<file path="config.mk">
export PLATFORM = ihp-sg13g2
export DESIGN_NAME = cpu_sequencer_flat
export DESIGN_NICKNAME = d
export VERILOG_FILES = /design/src/rtl/cpu_sequencer_pkg.sv /design/src/rtl/cpu_sequencer_if.sv /design/src/rtl/cpu_sequencer_ack_timer.sv /design/src/rtl/cpu_sequencer.sv /design/src/flat_wrapper.sv
export SDC_FILE = /design/constraint.sdc
export NUM_CORES = 1
export LEC_CHECK = 0
export ABC_AREA = 1
export ABC_CLOCK_PERIOD_IN_PS = 1960
export BUFFER_PORTS_ARGS = -buffer_cell sg13g2_buf_2
export CAP_MARGIN = 0
export CORE_MARGIN = 18
export CORE_UTILIZATION = 44
export DETAILED_ROUTE_END_ITERATION = 10
export PLACE_DENSITY = 0.73
export SLEW_MARGIN = 30
export SYNTH_ARGS = -nofsm -noshare
export SYNTH_HDL_FRONTEND = slang
export SYNTH_HIERARCHICAL = 1
export SYNTH_SLANG_ARGS = --single-unit
</file>
<file path="constraint.sdc">
create_clock -name clk -period 1.96 [get_ports clk]
set_clock_uncertainty 0.2 [all_clocks]
set_input_delay 0.196 -clock clk [delete_from_list [all_inputs] [get_ports clk]]
set_output_delay 0.196 -clock clk [all_outputs]
set_load 0.05 [all_outputs]
</file>
<file path="src/rtl/cpu_sequencer_pkg.sv">
// Shared types for the CPU sequencer: instruction word, state encoding, HALT opcode.
package opcodes;

    localparam int unsigned INSTR_W = 32;

    typedef logic [INSTR_W-1:0] instruction_t;

    // Encodings are fixed; 3'd7 is unused and treated as a fault condition.
    typedef enum logic [2:0] {
        ST_FETCH     = 3'd0,
        ST_DECODE    = 3'd1,
        ST_EXECUTE   = 3'd2,
        ST_WRITEBACK = 3'd3,
        ST_BREAK     = 3'd4,
        ST_MEMORY    = 3'd5,
        ST_FAULT     = 3'd6
    } state_t;

    // Instruction word that parks the sequencer in BREAK after it retires.
    localparam instruction_t HALT = 32'h0010_0073;

endpackage

</file>
<file path="src/rtl/cpu_sequencer_if.sv">
// Pipeline handshake bundle between the sequencer and its memories / execute unit.
//   master: sequencer side (drives requests and strobes, samples acks and decode info)
//   slave : datapath side (drives acks, instruction word and decode info)
interface cpu_sequencer_if;
    import opcodes::*;

    instruction_t instr;
    logic         is_mem;
    logic         imem_req;
    logic         imem_ack;
    logic         dmem_req;
    logic         dmem_ack;
    logic         ex_start;
    logic         ex_done;
    logic         wb_en;

    modport master (
        output imem_req, dmem_req, ex_start, wb_en,
        input  instr, is_mem, imem_ack, dmem_ack, ex_done
    );

    modport slave (
        input  imem_req, dmem_req, ex_start, wb_en,
        output instr, is_mem, imem_ack, dmem_ack, ex_done
    );

endinterface

</file>
<file path="src/rtl/cpu_sequencer_ack_timer.sv">
// Ack wait counter: counts ticks since the last clear and flags when the limit is reached.
//   clk, rst_n : clock, async active-low reset
//   clear      : restart the count from zero (takes priority over tick)
//   tick       : one cycle spent waiting without an ack
//   expired    : registered, high while the count equals ACK_TIMEOUT
module ack_timer #(
    parameter int unsigned ACK_TIMEOUT = 15
) (
    input  logic clk,
    input  logic rst_n,
    input  logic clear,
    input  logic tick,
    output logic expired
);

    localparam int unsigned TW = (ACK_TIMEOUT < 1) ? 1 : $clog2(ACK_TIMEOUT + 1);
    localparam logic [TW-1:0] LIMIT = TW'(ACK_TIMEOUT);

    logic [TW-1:0] cnt_q, cnt_d;
    logic          expired_q, expired_d;

    // Saturating count; expired is precomputed from the next count so it is a flop output.
    always_comb begin
        cnt_d = cnt_q;
        if (clear) begin
            cnt_d = '0;
        end else if (tick && (cnt_q != LIMIT)) begin
            cnt_d = cnt_q + TW'(1);
        end
        expired_d = (cnt_d == LIMIT);
    end

    always_ff @(posedge clk or negedge rst_n) begin
        if (!rst_n) begin
            cnt_q     <= '0;
            expired_q <= (LIMIT == '0);
        end else begin
            cnt_q     <= cnt_d;
            expired_q <= expired_d;
        end
    end

    assign expired = expired_q;

endmodule

</file>
<file path="src/rtl/cpu_sequencer.sv">
// Multi-cycle CPU control sequencer: FETCH/DECODE/EXECUTE/MEMORY/WRITEBACK with
// single-step / HALT break handling and an ack-timeout fault trap.
//   clk, rst_n   : clock, async active-low reset
//   bus          : handshake bundle (imem/dmem req-ack, ex_start/ex_done, wb_en, instr, is_mem)
//   step_en      : stop in BREAK after each retired instruction
//   resume       : leave BREAK
//   state        : current state encoding
//   halted/fault : in BREAK / in FAULT (fault is held until reset)
//   cycle_cnt    : cycles spent outside BREAK and FAULT, wraps
//   retired_cnt  : retired instructions, wraps
module cpu_sequencer
    import opcodes::*;
#(
    parameter int unsigned CNT_W       = 32,
    parameter int unsigned ACK_TIMEOUT = 15
) (
    input  logic                 clk,
    input  logic                 rst_n,
    cpu_sequencer_if.master      bus,
    input  logic                 step_en,
    input  logic                 resume,
    output logic [2:0]           state,
    output logic                 halted,
    output logic                 fault,
    output logic [CNT_W-1:0]     cycle_cnt,
    output logic [CNT_W-1:0]     retired_cnt
);

    state_t             state_q, state_d;
    logic               imem_req_q, imem_req_d;
    logic               dmem_req_q, dmem_req_d;
    logic               ex_start_q, ex_start_d;
    logic               wb_en_q, wb_en_d;
    logic               halted_q, halted_d;
    logic               fault_q, fault_d;
    logic [CNT_W-1:0]   cycle_cnt_q, cycle_cnt_d;
    logic [CNT_W-1:0]   retired_cnt_q, retired_cnt_d;
    logic               timer_clear;
    logic               timer_tick;
    logic               timer_expired;

    ack_timer #(
        .ACK_TIMEOUT (ACK_TIMEOUT)
    ) u_ack_timer (
        .clk     (clk),
        .rst_n   (rst_n),
        .clear   (timer_clear),
        .tick    (timer_tick),
        .expired (timer_expired)
    );

    // Next state, timer control, and next values of the registered outputs/counters.
    always_comb begin
        state_d       = state_q;
        timer_tick    = 1'b0;
        timer_clear   = 1'b0;
        imem_req_d    = 1'b0;
        dmem_req_d    = 1'b0;
        ex_start_d    = 1'b0;
        wb_en_d       = 1'b0;
        halted_d      = 1'b0;
        fault_d       = 1'b0;
        cycle_cnt_d   = cycle_cnt_q;
        retired_cnt_d = retired_cnt_q;

        case (state_q)
            ST_FETCH: begin
                if (bus.imem_ack) begin
                    state_d = ST_DECODE;
                end else begin
                    timer_tick = 1'b1;
                    if (timer_expired) state_d = ST_FAULT;
                end
            end
            ST_DECODE: begin
                state_d = ST_EXECUTE;
            end
            ST_EXECUTE: begin
                if (bus.ex_done) state_d = bus.is_mem ? ST_MEMORY : ST_WRITEBACK;
            end
            ST_MEMORY: begin
                if (bus.dmem_ack) begin
                    state_d = ST_WRITEBACK;
                end else begin
                    timer_tick = 1'b1;
                    if (timer_expired) state_d = ST_FAULT;
                end
            end
            ST_WRITEBACK: begin
                if ((bus.instr == HALT) || step_en) state_d = ST_BREAK;
                else                                state_d = ST_FETCH;
            end
            ST_BREAK: begin
                if (resume) state_d = ST_FETCH;
            end
            ST_FAULT: begin
                state_d = ST_FAULT;
            end
            default: begin
                state_d = ST_FAULT;
            end
        endcase

        // Any state change restarts the wait count, so FETCH/MEMORY always enter at zero.
        timer_clear = (state_d != state_q);

        // Outputs are flopped from the next state, i.e. a pure decode of the state register.
        imem_req_d = (state_d == ST_FETCH);
        dmem_req_d = (state_d == ST_MEMORY);
        ex_start_d = (state_d == ST_EXECUTE) && (state_q != ST_EXECUTE);
        wb_en_d    = (state_d == ST_WRITEBACK);
        halted_d   = (state_d == ST_BREAK);
        fault_d    = (state_d == ST_FAULT);

        if ((state_q != ST_BREAK) && (state_q != ST_FAULT)) begin
            cycle_cnt_d = cycle_cnt_q + CNT_W'(1);
        end
        if (state_q == ST_WRITEBACK) begin
            retired_cnt_d = retired_cnt_q + CNT_W'(1);
        end
    end

    always_ff @(posedge clk or negedge rst_n) begin
        if (!rst_n) begin
            state_q       <= ST_FETCH;
            imem_req_q    <= 1'b1;
            dmem_req_q    <= 1'b0;
            ex_start_q    <= 1'b0;
            wb_en_q       <= 1'b0;
            halted_q      <= 1'b0;
            fault_q       <= 1'b0;
            cycle_cnt_q   <= '0;
            retired_cnt_q <= '0;
        end else begin
            state_q       <= state_d;
            imem_req_q    <= imem_req_d;
            dmem_req_q    <= dmem_req_d;
            ex_start_q    <= ex_start_d;
            wb_en_q       <= wb_en_d;
            halted_q      <= halted_d;
            fault_q       <= fault_d;
            cycle_cnt_q   <= cycle_cnt_d;
            retired_cnt_q <= retired_cnt_d;
        end
    end

    assign bus.imem_req = imem_req_q;
    assign bus.dmem_req = dmem_req_q;
    assign bus.ex_start = ex_start_q;
    assign bus.wb_en    = wb_en_q;
    assign state        = state_q;
    assign halted       = halted_q;
    assign fault        = fault_q;
    assign cycle_cnt    = cycle_cnt_q;
    assign retired_cnt  = retired_cnt_q;

endmodule

</file>
<file path="src/flat_wrapper.sv">
// flat-port wrapper written by rule: the top's interface ports become plain ports
module cpu_sequencer_flat import opcodes::*;
#(
    parameter int unsigned CNT_W       = 32,
    parameter int unsigned ACK_TIMEOUT = 15
)
  (clk, rst_n, step_en, resume, state, halted, fault, cycle_cnt, retired_cnt, bus_imem_req, bus_dmem_req, bus_ex_start, bus_wb_en, bus_instr, bus_is_mem, bus_imem_ack, bus_dmem_ack, bus_ex_done);
  cpu_sequencer_if bus_i ();
  input  logic clk;
  input  logic rst_n;
  input  logic step_en;
  input  logic resume;
  output logic [2:0] state;
  output logic halted;
  output logic fault;
  output logic [CNT_W-1:0] cycle_cnt;
  output logic [CNT_W-1:0] retired_cnt;
  output wire logic [$bits(bus_i.imem_req)-1:0] bus_imem_req;
  output wire logic [$bits(bus_i.dmem_req)-1:0] bus_dmem_req;
  output wire logic [$bits(bus_i.ex_start)-1:0] bus_ex_start;
  output wire logic [$bits(bus_i.wb_en)-1:0] bus_wb_en;
  input wire logic [$bits(bus_i.instr)-1:0] bus_instr;
  input wire logic [$bits(bus_i.is_mem)-1:0] bus_is_mem;
  input wire logic [$bits(bus_i.imem_ack)-1:0] bus_imem_ack;
  input wire logic [$bits(bus_i.dmem_ack)-1:0] bus_dmem_ack;
  input wire logic [$bits(bus_i.ex_done)-1:0] bus_ex_done;
  assign bus_imem_req = bus_i.imem_req;
  assign bus_dmem_req = bus_i.dmem_req;
  assign bus_ex_start = bus_i.ex_start;
  assign bus_wb_en = bus_i.wb_en;
  assign bus_i.instr = bus_instr;
  assign bus_i.is_mem = bus_is_mem;
  assign bus_i.imem_ack = bus_imem_ack;
  assign bus_i.dmem_ack = bus_dmem_ack;
  assign bus_i.ex_done = bus_ex_done;
  cpu_sequencer #(.CNT_W(CNT_W), .ACK_TIMEOUT(ACK_TIMEOUT)) u_core (.clk(clk), .rst_n(rst_n), .bus(bus_i), .step_en(step_en), .resume(resume), .state(state), .halted(halted), .fault(fault), .cycle_cnt(cycle_cnt), .retired_cnt(retired_cnt));
endmodule
</file>
==> flow_results.org, run 1 <==
** Finish
- The post-route netlist has 30.1% of its cells at a drive strength greater than 1.
- In the final design database the tool counted 555 nets.
- The library cells used most frequently in the layout, excluding fill and tap cells, are buf_2, dfrbpq_1, inv_1.
- Relative to the synthesized area, the layout overhead comes to 28.8%.
- After filler insertion, the fill cell instance count of the layout stands at 757.
- Register area :: 0.00383 sq mm
- Summing all multi-input logic gate instances after layout gives 0.00226 sq mm.
- Antenna diode count :: 0
- Most common cell after layout, fill and taps aside :: buf_2
- End-of-flow core utilization :: 58.4%

** Route
- Initial DRC Count :: 122
- Via density per instance :: 5.47
- DRC :: 0
- Vias after detailed routing :: 2890
- Detail Route Antenna Nets :: 0
- First drt pass iteration count :: 4
- Dividing the detail-routed wire length by the instance count gives 23.8 um.
- Total routed wirelength :: 12.6 mm

** Global route
- Largest net degree at the start of global routing :: 17
- For this run the aggregate overflow at the end of global routing stands at 0.
- The via count of the first global-routing pass came to 2924.
- In the global route stage, overall resource usage came out at 6.87%.
- Antenna violations before repair :: 0
- The first global-routing pass estimated 19.1 mm of wire.

** Power and ir drop
- Summed over all nets, the switching power comes to 458 uW.
- Portion of total power attributed to sequential cells :: 64.5%
- The internal portion of the total power is 2860 uW.
- Per report_power, the clock group accounts for 33.6% of the total.
- Sw Share :: 13.8%
- Pwr dens :: 406 mW/mm^2
- Part of the power in combinational logic :: 1.9%
- VDD IR max :: 4250 uV
- In this run the static leakage power is 0.409 uW.

** STA
- Slew headroom :: 90.3%
- The tightest hold path in the finished design has a slack of 15.4 ps.
- The number of max-fanout violations in the final report is 1.
- The final critical path takes up 94.9% of the cycle.
- After layout, the minimum clock period comes to 1860 ps.
- Setup violations remaining at the end of the flow were counted as 0.
- For the pin with the worst max-slew slack, the measured transition is 244 ps.
- Based on the critical path, the design can be clocked at up to 0.538 GHz.
- The count of final max-slew check failures is 0.
- The count of final hold-check violations is 0.

** Yosys
- When the netlist entered floorplanning its net count stood at 389.
- The synthesized netlist contains 26 unique library cells.
- Share of the synthesized area in the top cell type :: 60.2%
- Total standard cell area after synthesis :: 0.00635 sq mm
- In this run, synthesis produced a sequential element count of 78.
- Sequential-to-total area share from yosys stat :: 60.2%
- Yosys printed 5 warnings.
- Mean Syn Cell Area :: 18.2 sq um
- Cell count after synthesis :: 349
- Leading post-synthesis cells by cell area :: dfrbpq_1, xnor2_1, inv_1, xor2_1, nand2_1
- The biggest area contributor in the post-synthesis netlist is dfrbpq_1.

** Critical path
- Critical-path maximum fanout :: 7
- The most numerous cell type found on the critical path is nor3_2.
- Critical Setup Path Class :: reg2reg
- Critical Path Start Type :: flop
- Data on the critical path is required at its endpoint by 1970 ps.
- In this design, the stage delay of the slowest critical-path cell is 230 ps.
- CP arrival :: 1870 ps
- The worst setup path is captured at a flop.
- Cell with the biggest individual delay on the critical path :: dfrbpq_2
- The critical path goes through inv_2 > nor3_2 > nand2b_2 > nor2_2 > nand2_2 > nor3_2 > nand4_1 > nor3_2 > nand3_1 > nor2b_2 > xor2_1.

** Hold path
- The worst hold path belongs to the class in2reg.

** Die
- Core Rows :: 31
- For this configuration, the core starts out at a cell density of 45.3%.
- Measured along the y axis, the die boundary spans 156 um.
- Die ar. :: 0.0244 sq mm
- The die is 156 um wide.
- Number of tapcells :: 0
- During I/O placement, the number of pins put on the boundary was 113.
- The core region is 0.0140 sq mm.

** Clock network
- The clock passes through at most 2 buffers.
- Cts bufs inserted :: 17
- In this run the clock root is driven by a buf_4.
- The clock reaches the later pin of the worst-skew pair after 330 ps.
- TritonCTS clock tree :: built
- Clock tree synthesis found a total of 78 sinks.
- Maximum level of the CTS H-tree :: 4
- Clock-pin slew was measured on the worst setup and hold paths at 30 ps.

** Run status
- The checks that failed: max-fanout violations.
- Status :: finished, violations left

** Placement
- Count of input and output buffers :: 112
- At the end of routability-driven placement, the weighted congestion stood at 0.514.
- Total half-perimeter wirelength after legalization and detailed placement :: 10.0 mm

** Flow run
- MaxCap Viol Count :: 0
-- sequential cells by signal, indices dropped and copies added (netlist names) --
| signal | cells |
|---|---|
| u_core/halted | 1 |
| u_core/state | 3 |
| u_core/cycle_cnt | 32 |
| u_core/u_ack_timer/cnt_q | 4 |
| u_core/bus.imem_req | 1 |
| u_core/retired_cnt | 32 |
| u_core/u_ack_timer/expired | 1 |
| u_core/fault | 1 |
| u_core/bus.dmem_req | 1 |
| u_core/bus.ex_start | 1 |
| u_core/bus.wb_en | 1 |
-- stage by stage --
stage               instances  setup WS [ps]  TNS, ps  total power, uW  cell area, sq um
floorplan                 349           4.33        0             2170              6360
global placement          484            155        0             2220              7550
detailed placement        484           77.8        0             2220              7550
CTS                       520           77.6        0             3350              8110
global route              528          -57.9    -57.9             3410              8180
finish                    528            101        0             3320              8180
-- cell families (layout without fill, tap and decap cells) --
family          after synthesis  in the layout  share of synthesized area, %
compound gates               32             32                          4.69
xor+xnor                     41             41                          9.37
flops                        78             78                          60.2
simple gates                148            148                          21.4
buf+inv                      50            229                          4.40
-- power groups by stage --
stage	combinational (uW)	clock, uW	sequential [uW]
2_1_floorplan	3.00	0	2170
3_3_place_gp	56.9	0	2160
3_5_place_dp	59.1	0	2160
4_1_cts	63.2	1140	2140
5_1_grt	68.5	1210	2140
6_report	62.8	1120	2140
-- critical path, delay by kind of cell, from the launching register on --
family	cells	cell delay, ps
and+or+nand+nor	9	1170
DFF	1	230
xor gates and xnor gates	1	100
buffers and inverters	1	60
-- final cells by class --
class                      count  area share, %
clock inverter                 2          0.133
multi-input combinational    221           27.6
inverter                      50           3.42
sequential                    78           46.8
clock buffer                  30           5.94
timing repair buffer         147           16.0
-- synth_stat cells, drive strengths merged --
| cell | number |
|---|---|
| dfrbpq | 78 |
| inv | 50 |
| nand2 | 35 |
| nor2 | 31 |
| xnor2 | 24 |
| a21oi | 23 |
| nor3 | 20 |
| nor2b | 19 |
| xor2 | 17 |
| nand4 | 15 |
| nand3 | 10 |
| nor4 | 9 |
| o21ai | 8 |
| nand2b | 4 |
| and2 | 3 |
| a22oi | 1 |
| and4 | 1 |
| nand3b | 1 |
-- path summary, 6_finish.rpt --
path | startpoint | to | slack (ps) | cells past startpoint
max | u_core/state[1]$_DFF_PN0_ | u_core/retired_cnt[31]$_DFFE_PN0P_ | 100 | 11
min reg2reg | u_core/retired_cnt[31]$_DFFE_PN0P_ | u_core/retired_cnt[31]$_DFFE_PN0P_ | 70 | 1
min | bus_ex_done | u_core/bus.imem_req$_DFF_PN1_ | 20 | 4
max reg2reg | u_core/state[1]$_DFF_PN0_ | u_core/retired_cnt[31]$_DFFE_PN0P_ | 100 | 11
max in group asynchronous | rst_n | u_core/cycle_cnt[13]$_DFFE_PN0P_ | 730 | 5
min in group asynchronous | rst_n | u_core/retired_cnt[9]$_DFFE_PN0P_ | 260 | 2
-- repair_timing --
action	in CTS	in global routing
resized for setup	0	3
endpoints found under the hold margin	3	0
hold buffers	4	0
setup endpoints to repair	0	6
setup buffers	0	8
-- metal layers --
layer	global-route usage (%)	wire length (um)	vias up
Metal2	17.1	6770	1318
Metal4	0	80	0
Metal1	-	-	1546
Metal3	11.1	5700	26
Metal5	0	0	-
(Power assumes the default switching activity.)
==> run 2: changes to the inputs <==
ABC_CLOCK_PERIOD_IN_PS = 1900   (was 1960)
PLACE_DENSITY = 0.71   (was 0.73)
clock period = 1.9 ns   (was 1.96 ns; I/O delays follow)
==> flow_results.org, run 2 (synthesis gave the netlist of run 1 again) <==
** Placement
- The placed standard-cell area came to 0.00758 sq mm (+0.48%).
- RD Place Congestion :: 0.500 (-2.7%)
- The number of input and output port buffers inserted was 112 (unchanged).
- The half-perimeter wire length of the detailed placement result came to 10.2 mm (+1.6%).
- Pre-CTS setup slack :: 71.2 ps (-6.65 ps)

** Route
- The final wirelength was 13.1 mm (+4.0%).
- Via density per instance :: 5.38 (-1.7%)
- The residual antenna-violating net count after detailed routing was 0 (unchanged).
- Total Metal3 wirelength after detailed routing :: 5.79 mm (+1.5%)
- Initial DRC Count :: 113 (-7.4%)
- The amount of wire on Metal4 after detailed routing is 378 um (+370%).
- The DRC violation count after routing came to 0 (unchanged).
- The iteration count of the initial detailed-routing pass is 4 (unchanged).
- Avg WL per Cell :: 23.5 um (-1.1%)
- The vias after detailed routing came to 2986 (+3.3%).
- The Metal2 layer wirelength in the final routing was 6.89 mm (+1.8%).

** STA
- Number of failing hold endpoints at the final stage :: 0 (unchanged)
- The number of max-fanout violations in the final report is 1 (unchanged).
- The transition time at the pin with the least slew margin came to 240 ps (-4.71 ps).
- The final clock period utilization by the worst path was 96.5% (+1.6 points).
- Setup ws final :: 67.3 ps (-33.3 ps)
- Max-slew violation count :: 0 (unchanged)
- Final setup violation count :: 0 (unchanged)
- The post-route minimum period came to 1830 ps (-26.7 ps).
- The tightest slew margin relative to the limit is 90.4% (+0.19 points).
- Max frequency :: 0.546 GHz (+1.5%)
- Setup TNS after final layout :: 0 ps (unchanged)

** Critical path
- CP arrival :: 1850 ps (-20 ps)
- STA classifies the critical path endpoint as a flop.
- STA classifies the critical path startpoint as a flop.
- Reg2reg path depth :: 18 (+7)
- WP data required :: 1910 ps (-60 ps)
- The biggest fanout along the worst timing path is 4 (-3).
- The worst setup slack for register-to-register paths was 70 ps (-30 ps).
- The worst setup path is of the reg2reg kind.

** Finish
- The sequential cell area came to 0.00383 sq mm (about the same).
- The number of nets in the layout came to 582 (+4.9%).
- The total non-filler cell area in the finished layout was 0.00841 sq mm (+2.8%).
- The antenna diode count was 0 (unchanged).
- The core occupancy in the finished layout came to 60.0% (+1.6 points).
- Most frequent cells in the layout :: buf_2, dfrbpq_1, buf_1
- Area delta synth->final :: 32.4%
- The footprint of the multi-input gates was 0.00228 sq mm (+0.64%).
- Leaving out fill and tap cells, the most frequent cell in the layout is buf_2.
- Number of filler instances in the final layout :: 729 (-3.7%)
- Share of post-route cells with drive strength above 1 :: 29.0% (-1.1 points)

** Clock network
- Buffer type at the clock tree root :: buf_4
- Maximum level of the CTS H-tree :: 4 (unchanged)
- The clock edge transition at the registers on the reported setup and hold paths is 30 ps (about the same).
- TritonCTS built the clock tree.
- Clock insertion delay at the later pin of the skew report :: 330 ps (about the same)
- Worst-case clock buffer depth :: 2 (unchanged)
- The number of sinks on the clock net came to 78 (unchanged).
- Cts bufs inserted :: 17 (unchanged)

** Die
- Core outline area :: 0.0140 sq mm (unchanged)
- Die ar. :: 0.0244 sq mm (unchanged)
- The top-level I/O count came to 113 (unchanged).
- Die outline width :: 156 um (unchanged)
- DIE HEIGHT :: 156 um (unchanged)
- Starting density of the core :: 45.3% (unchanged)
- Number of tapcells :: 0 (unchanged)
- Core Rows :: 31 (unchanged)

** Hold path
- Hold Path Cell Cnt :: 4 (unchanged)
- Tightest Hold Check Type :: in2reg

** Power and ir drop
- The power density normalized to cell area was 407 mW/mm^2 (+0.25%).
- VDD IR max :: 6100 uV (+44%)
- The total power draw is 3420 uW (+3.1%).
- Leak :: 0.402 uW (-1.9%)

** Global route
- Antenna violations before repair :: 0 (unchanged)
- Global-route wire length before repair :: 19.9 mm (+4.1%)
- The pin count of the biggest net entering global routing came to 17 (unchanged).
- Total global routing track utilization :: 7.16% (+0.29 points)
- The remaining global-route overflow came to 0 (unchanged).
- Number of global-route vias before repair :: 3016 (+3.1%)

** Run status
- The run finished, with violations left.
- The checks that failed: max-fanout violations.

** Flow run
- MaxCap Viol Count :: 0 (unchanged)
==> run 2: cell count changes in the layout (fill, tap and decap cells not counted), sizes merged <==
cell	previous run	this run
buf	173	198
dlygate4sd3	4	6
==> run 2: final timing paths <==
path | to | from
max reg2reg | u_core/retired_cnt[11]$_DFFE_PN0P_ | u_core/state[1]$_DFF_PN0_
min in group asynchronous | u_core/retired_cnt[16]$_DFFE_PN0P_ | rst_n
max | u_core/retired_cnt[11]$_DFFE_PN0P_ | u_core/state[1]$_DFF_PN0_
min | u_core/bus.wb_en$_DFF_PN0_ | bus_dmem_ack
max in group asynchronous | u_core/u_ack_timer/cnt_q[1]$_DFF_PN0_ | rst_n
min reg2reg | u_core/retired_cnt[31]$_DFFE_PN0P_ | u_core/retired_cnt[31]$_DFFE_PN0P_
==> run 2: cell type report <==
cell class / instances / area share, %
Inverter: 50 / 3.32
Multi-Input combinational cell: 221 / 27.1
Clock buffer: 30 / 5.78
Timing Repair Buffer: 174 / 18.1
Clock inverter: 2 / 0.129
Sequential cell: 78 / 45.6
==> run 2: per-layer routing <==
layer,GRT usage [%],vias to the layer above,share of wire [%]
Metal3,11.1,60,44
Metal2,18.3,1329,53
Metal5,0,-,0
Metal1,-,1597,-
Metal4,0.0377,0,2.9
==> run 2: metrics by stage <==
stage          cells  hold slack [ps]
4_1_cts          527             47.0
6_report         555             55.4
3_3_place_gp     489             64.7
2_1_floorplan    349             87.0
5_1_grt          555             71.5
3_5_place_dp     489             71.5
==> run 2: timing repair <==
action	in CTS	in global routing
endpoints found under the hold margin	5	0
hold buffers	6	0
setup endpoints to repair	0	12
setup buffers	0	28
resized for setup	0	5
==> run 2: critical path, cell delays in order (launching register included) <==
cell	delay, ps
dfrbpq_2	200
inv_2	40
nor3_2	110
nand2b_2	80
nor2_2	90
nand2_2	100
buf_1	80
buf_1	60
buf_1	70
buf_1	70
buf_1	70
buf_1	60
buf_1	70
buf_1	70
buf_1	70
buf_1	70
buf_1	60
buf_1	60
nor2b_1	70
==> run 2: where the power goes <==
group / total, uW / switching, uW / internal (uW)
registers: 2210 / 0.721 / 2210
logic: 66.0 / 35.1 / 30.9
clock network: 1150 / 432 / 713
total: 3420 / 468 / 2950
==> run 3: changes to the inputs <==
GPL_TIMING_DRIVEN = 0   (was unset)
SLEW_MARGIN = 10   (was 30)
==> flow_results.org, run 3 (synthesis gave the netlist of run 1 again) <==
** Die
- Number of tapcells :: 0 (unchanged)
- The count of standard-cell rows was 31 (unchanged).
- Starting density of the core :: 45.3% (unchanged)
- The top-level I/O count is 113 (unchanged).
- Die outline width :: 156 um (unchanged)
- Die ar. :: 0.0244 sq mm (unchanged)
- The y dimension of the die came to 156 um (unchanged).
- Core outline area :: 0.0140 sq mm (unchanged)

** STA
- Number of failing hold endpoints at the final stage :: 0 (unchanged)
- Slew headroom :: 90.1% (-0.31 points)
- Actual transition at the worst max-transition pin :: 247 ps (+7.73 ps)
- The number of max-fanout violations in the final report is 1 (unchanged).
- Setup repair after global routing could not meet its margin everywhere.
- Worst hold margin :: 21.8 ps (-33.6 ps)
- The highest achievable clock rate was 0.530 GHz (-2.8%).
- The post-route minimum period is 1890 ps (+53.7 ps).
- The final setup violation count was 0 (unchanged).
- Max-slew violation count :: 0 (unchanged)
- Period utilization :: 99.3% (+2.8 points)
- Setup ws final :: 13.6 ps (-53.7 ps)

** Route
- First drt pass iteration count :: 4 (unchanged)
- Sum of routed wire segments on Metal2 :: 6.84 mm (-0.64%)
- The DRC violation count after routing was 0 (unchanged).
- Total Metal3 wirelength after detailed routing :: 5.89 mm (+1.8%)
- The post-detailed-route wirelength per cell was 23.6 um (+0.26%).
- Detail Route Antenna Nets :: 0 (unchanged)
- Initial DRC Count :: 144 (+27%)
- The final wirelength is 12.9 mm (-1.4%).
- The vias after detailed routing was 2968 (-0.60%).
- Routed Metal4 length :: 136 um (-64%)
- Via density per instance :: 5.44 (+1.0%)

** Power and ir drop
- The worst supply voltage drop on vdd is 6800 uV (+12%).
- The reported leakage power came to 0.405 uW (+0.91%).
- Clk pwr share :: 33.8% (+0.3 points)
- The internal cell power came to 2950 uW (about the same).
- Part of the power in combinational logic :: 2.0% (about the same)
- Post-layout power :: 3440 uW (+0.47%)
- Pwr dens :: 410 mW/mm^2 (+0.84%)
- Sw Share :: 14.1% (+0.36 points)
- The power dissipated by switching net loads is 483 uW (+3.1%).
- Portion of total power attributed to sequential cells :: 64.2% (-0.4 points)

** Finish
- Most frequent cells in the layout :: buf_2, dfrbpq_1, buf_1
- The antenna diode count was 0 (unchanged).
- Final net count :: 573 (-1.5%)
- The fraction of final layout cells with drive strength greater than 1 was 30.6% (+1.6 points).
- Area delta synth->final :: 31.9%
- Number of cells in the finished layout apart from fillers :: 546 (-1.6%)
- Most common cell after layout, fill and taps aside :: buf_2
- The core occupancy in the finished layout came to 59.8% (-0.22 points).

** Clock network
- Clock insertion delay at the later pin of the skew report :: 340 ps (about the same)
- Cts bufs inserted :: 17 (unchanged)
- TritonCTS built the clock tree.
- Worst-case clock buffer depth :: 2 (unchanged)
- Post-CTS clock slew at the launch and capture registers of the worst setup and hold paths :: 30 ps (about the same)
- The number of levels in the clock H-tree is 4 (unchanged).
- The tree is rooted in a buf_4.
- Clock tree sinks :: 78 (unchanged)

** Placement
- The cell count after placement came to 476 (-2.7%).
- The half-perimeter wire length of the detailed placement result was 9.86 mm (-3.4%).
- RD Place Congestion :: 0.498 (-0.38%)
- The pre-CTS setup slack is -236 ps (-307 ps).
- The number of input and output port buffers inserted is 112 (unchanged).

** Hold path
- The worst hold path belongs to the class in2reg.

** Global route
- Total global routing track utilization :: 7.03% (-0.13 points)
- Number of global-route vias before repair :: 2995 (-0.70%)
- The remaining global-route overflow is 0 (unchanged).
- Antenna violations before repair :: 0 (unchanged)
- Global-route wire length before repair :: 19.4 mm (-2.3%)
- Largest net degree at the start of global routing :: 17 (unchanged)

** Critical path
- Element type at the critical path end :: flop
- The required time of the critical path came to 1920 ps (about the same).
- Walking the worst path, the cells encountered are inv_4 > nor2_2 > nor3_2 > nand4_1 > nor3_2 > nand4_1 > buf_2 > nor3_2 > nand4_1 > nand2_1 > nand2_1.
- The signal arrival time at the worst endpoint came to 1910 ps (+60 ps).
- The highest cell delay on the worst timing path is 220 ps (+20 ps).
- The biggest fanout along the worst timing path was 7 (+3).
- The worst setup path is launched from a flop.
- The slowest stage of the critical path is the dfrbpq_2 cell.
- The number of buffer and inverter stages on the critical path was 2 (-11).
- The setup path with the least slack is of type reg2reg.
- On the critical path the largest part of the delay comes from simple AND/OR/NAND/NOR gates.

** Run status
- Failing checks :: max-fanout violations
- Status :: finished, violations left

** Flow run
- MaxCap Viol Count :: 0 (unchanged)
## run 3: timing repair
item                                   CTS  global route
setup endpoints to repair               14            16
hold buffers                             6             0
pin swaps                                7            12
endpoints found under the hold margin    7             0
setup buffers                           11            22
resized for setup                        2             9
## run 3: stage by stage
step                      setup TNS, ps  area, sq um
after floorplan                   -15.2         6360
after global placement            -1060         7380
after detailed placement          -1550         7490
after CTS                             0         8180
after global routing               -261         8380
final                                 0         8380
## run 3: worst min-delay path: stages
cell      delay, ps
buf_2            50
nor4_1           40
nand3_1          40
nor2_1           30
o21ai_1          90
nand2b_1         70
## run 3: per-layer routing
layer / share of wire [%] / vias up / global-route usage (%)
Metal2: 53 / 1346 / 17.5
Metal5: 0 / - / 0
Metal4: 1.1 / 0 / 0
Metal1: - / 1583 / -
Metal3: 46 / 39 / 11.3
## run 3: layout make-up
cell class | count | area [sq um]
clock buffer | 30 | 486
clock inverter | 2 | 10.9
fill | 716 | 5630
inverter | 50 | 283
multi-input combinational | 221 | 2300
sequential | 78 | 3830
timing repair buffer | 165 | 1460
## run 3: path summary, 6_finish.rpt
check                      slack, ps                              endpoint  cells after the start                               start
min reg2reg                       80    u_core/retired_cnt[31]$_DFFE_PN0P_                      1  u_core/retired_cnt[31]$_DFFE_PN0P_
min                               20               u_core/halted$_DFF_PN0_                      6                        bus_instr[9]
min in group asynchronous        330  u_core/u_ack_timer/expired$_DFF_PN0_                      3                               rst_n
max reg2reg                       10      u_core/cycle_cnt[30]$_DFFE_PN0P_                     11           u_core/state[2]$_DFF_PN0_
max in group asynchronous        680         u_core/bus.dmem_req$_DFF_PN0_                      5                               rst_n
max                               10      u_core/cycle_cnt[30]$_DFFE_PN0P_                     11           u_core/state[2]$_DFF_PN0_
## run 3: power by group through the flow
stage	clock [uW]	sequential [uW]	combinational (uW)
3_5_place_dp	0	2230	62.3
4_1_cts	1180	2210	67.9
2_1_floorplan	0	2230	3.10
6_report	1160	2210	67.5
5_1_grt	1240	2210	74.1
3_3_place_gp	0	2230	52.5
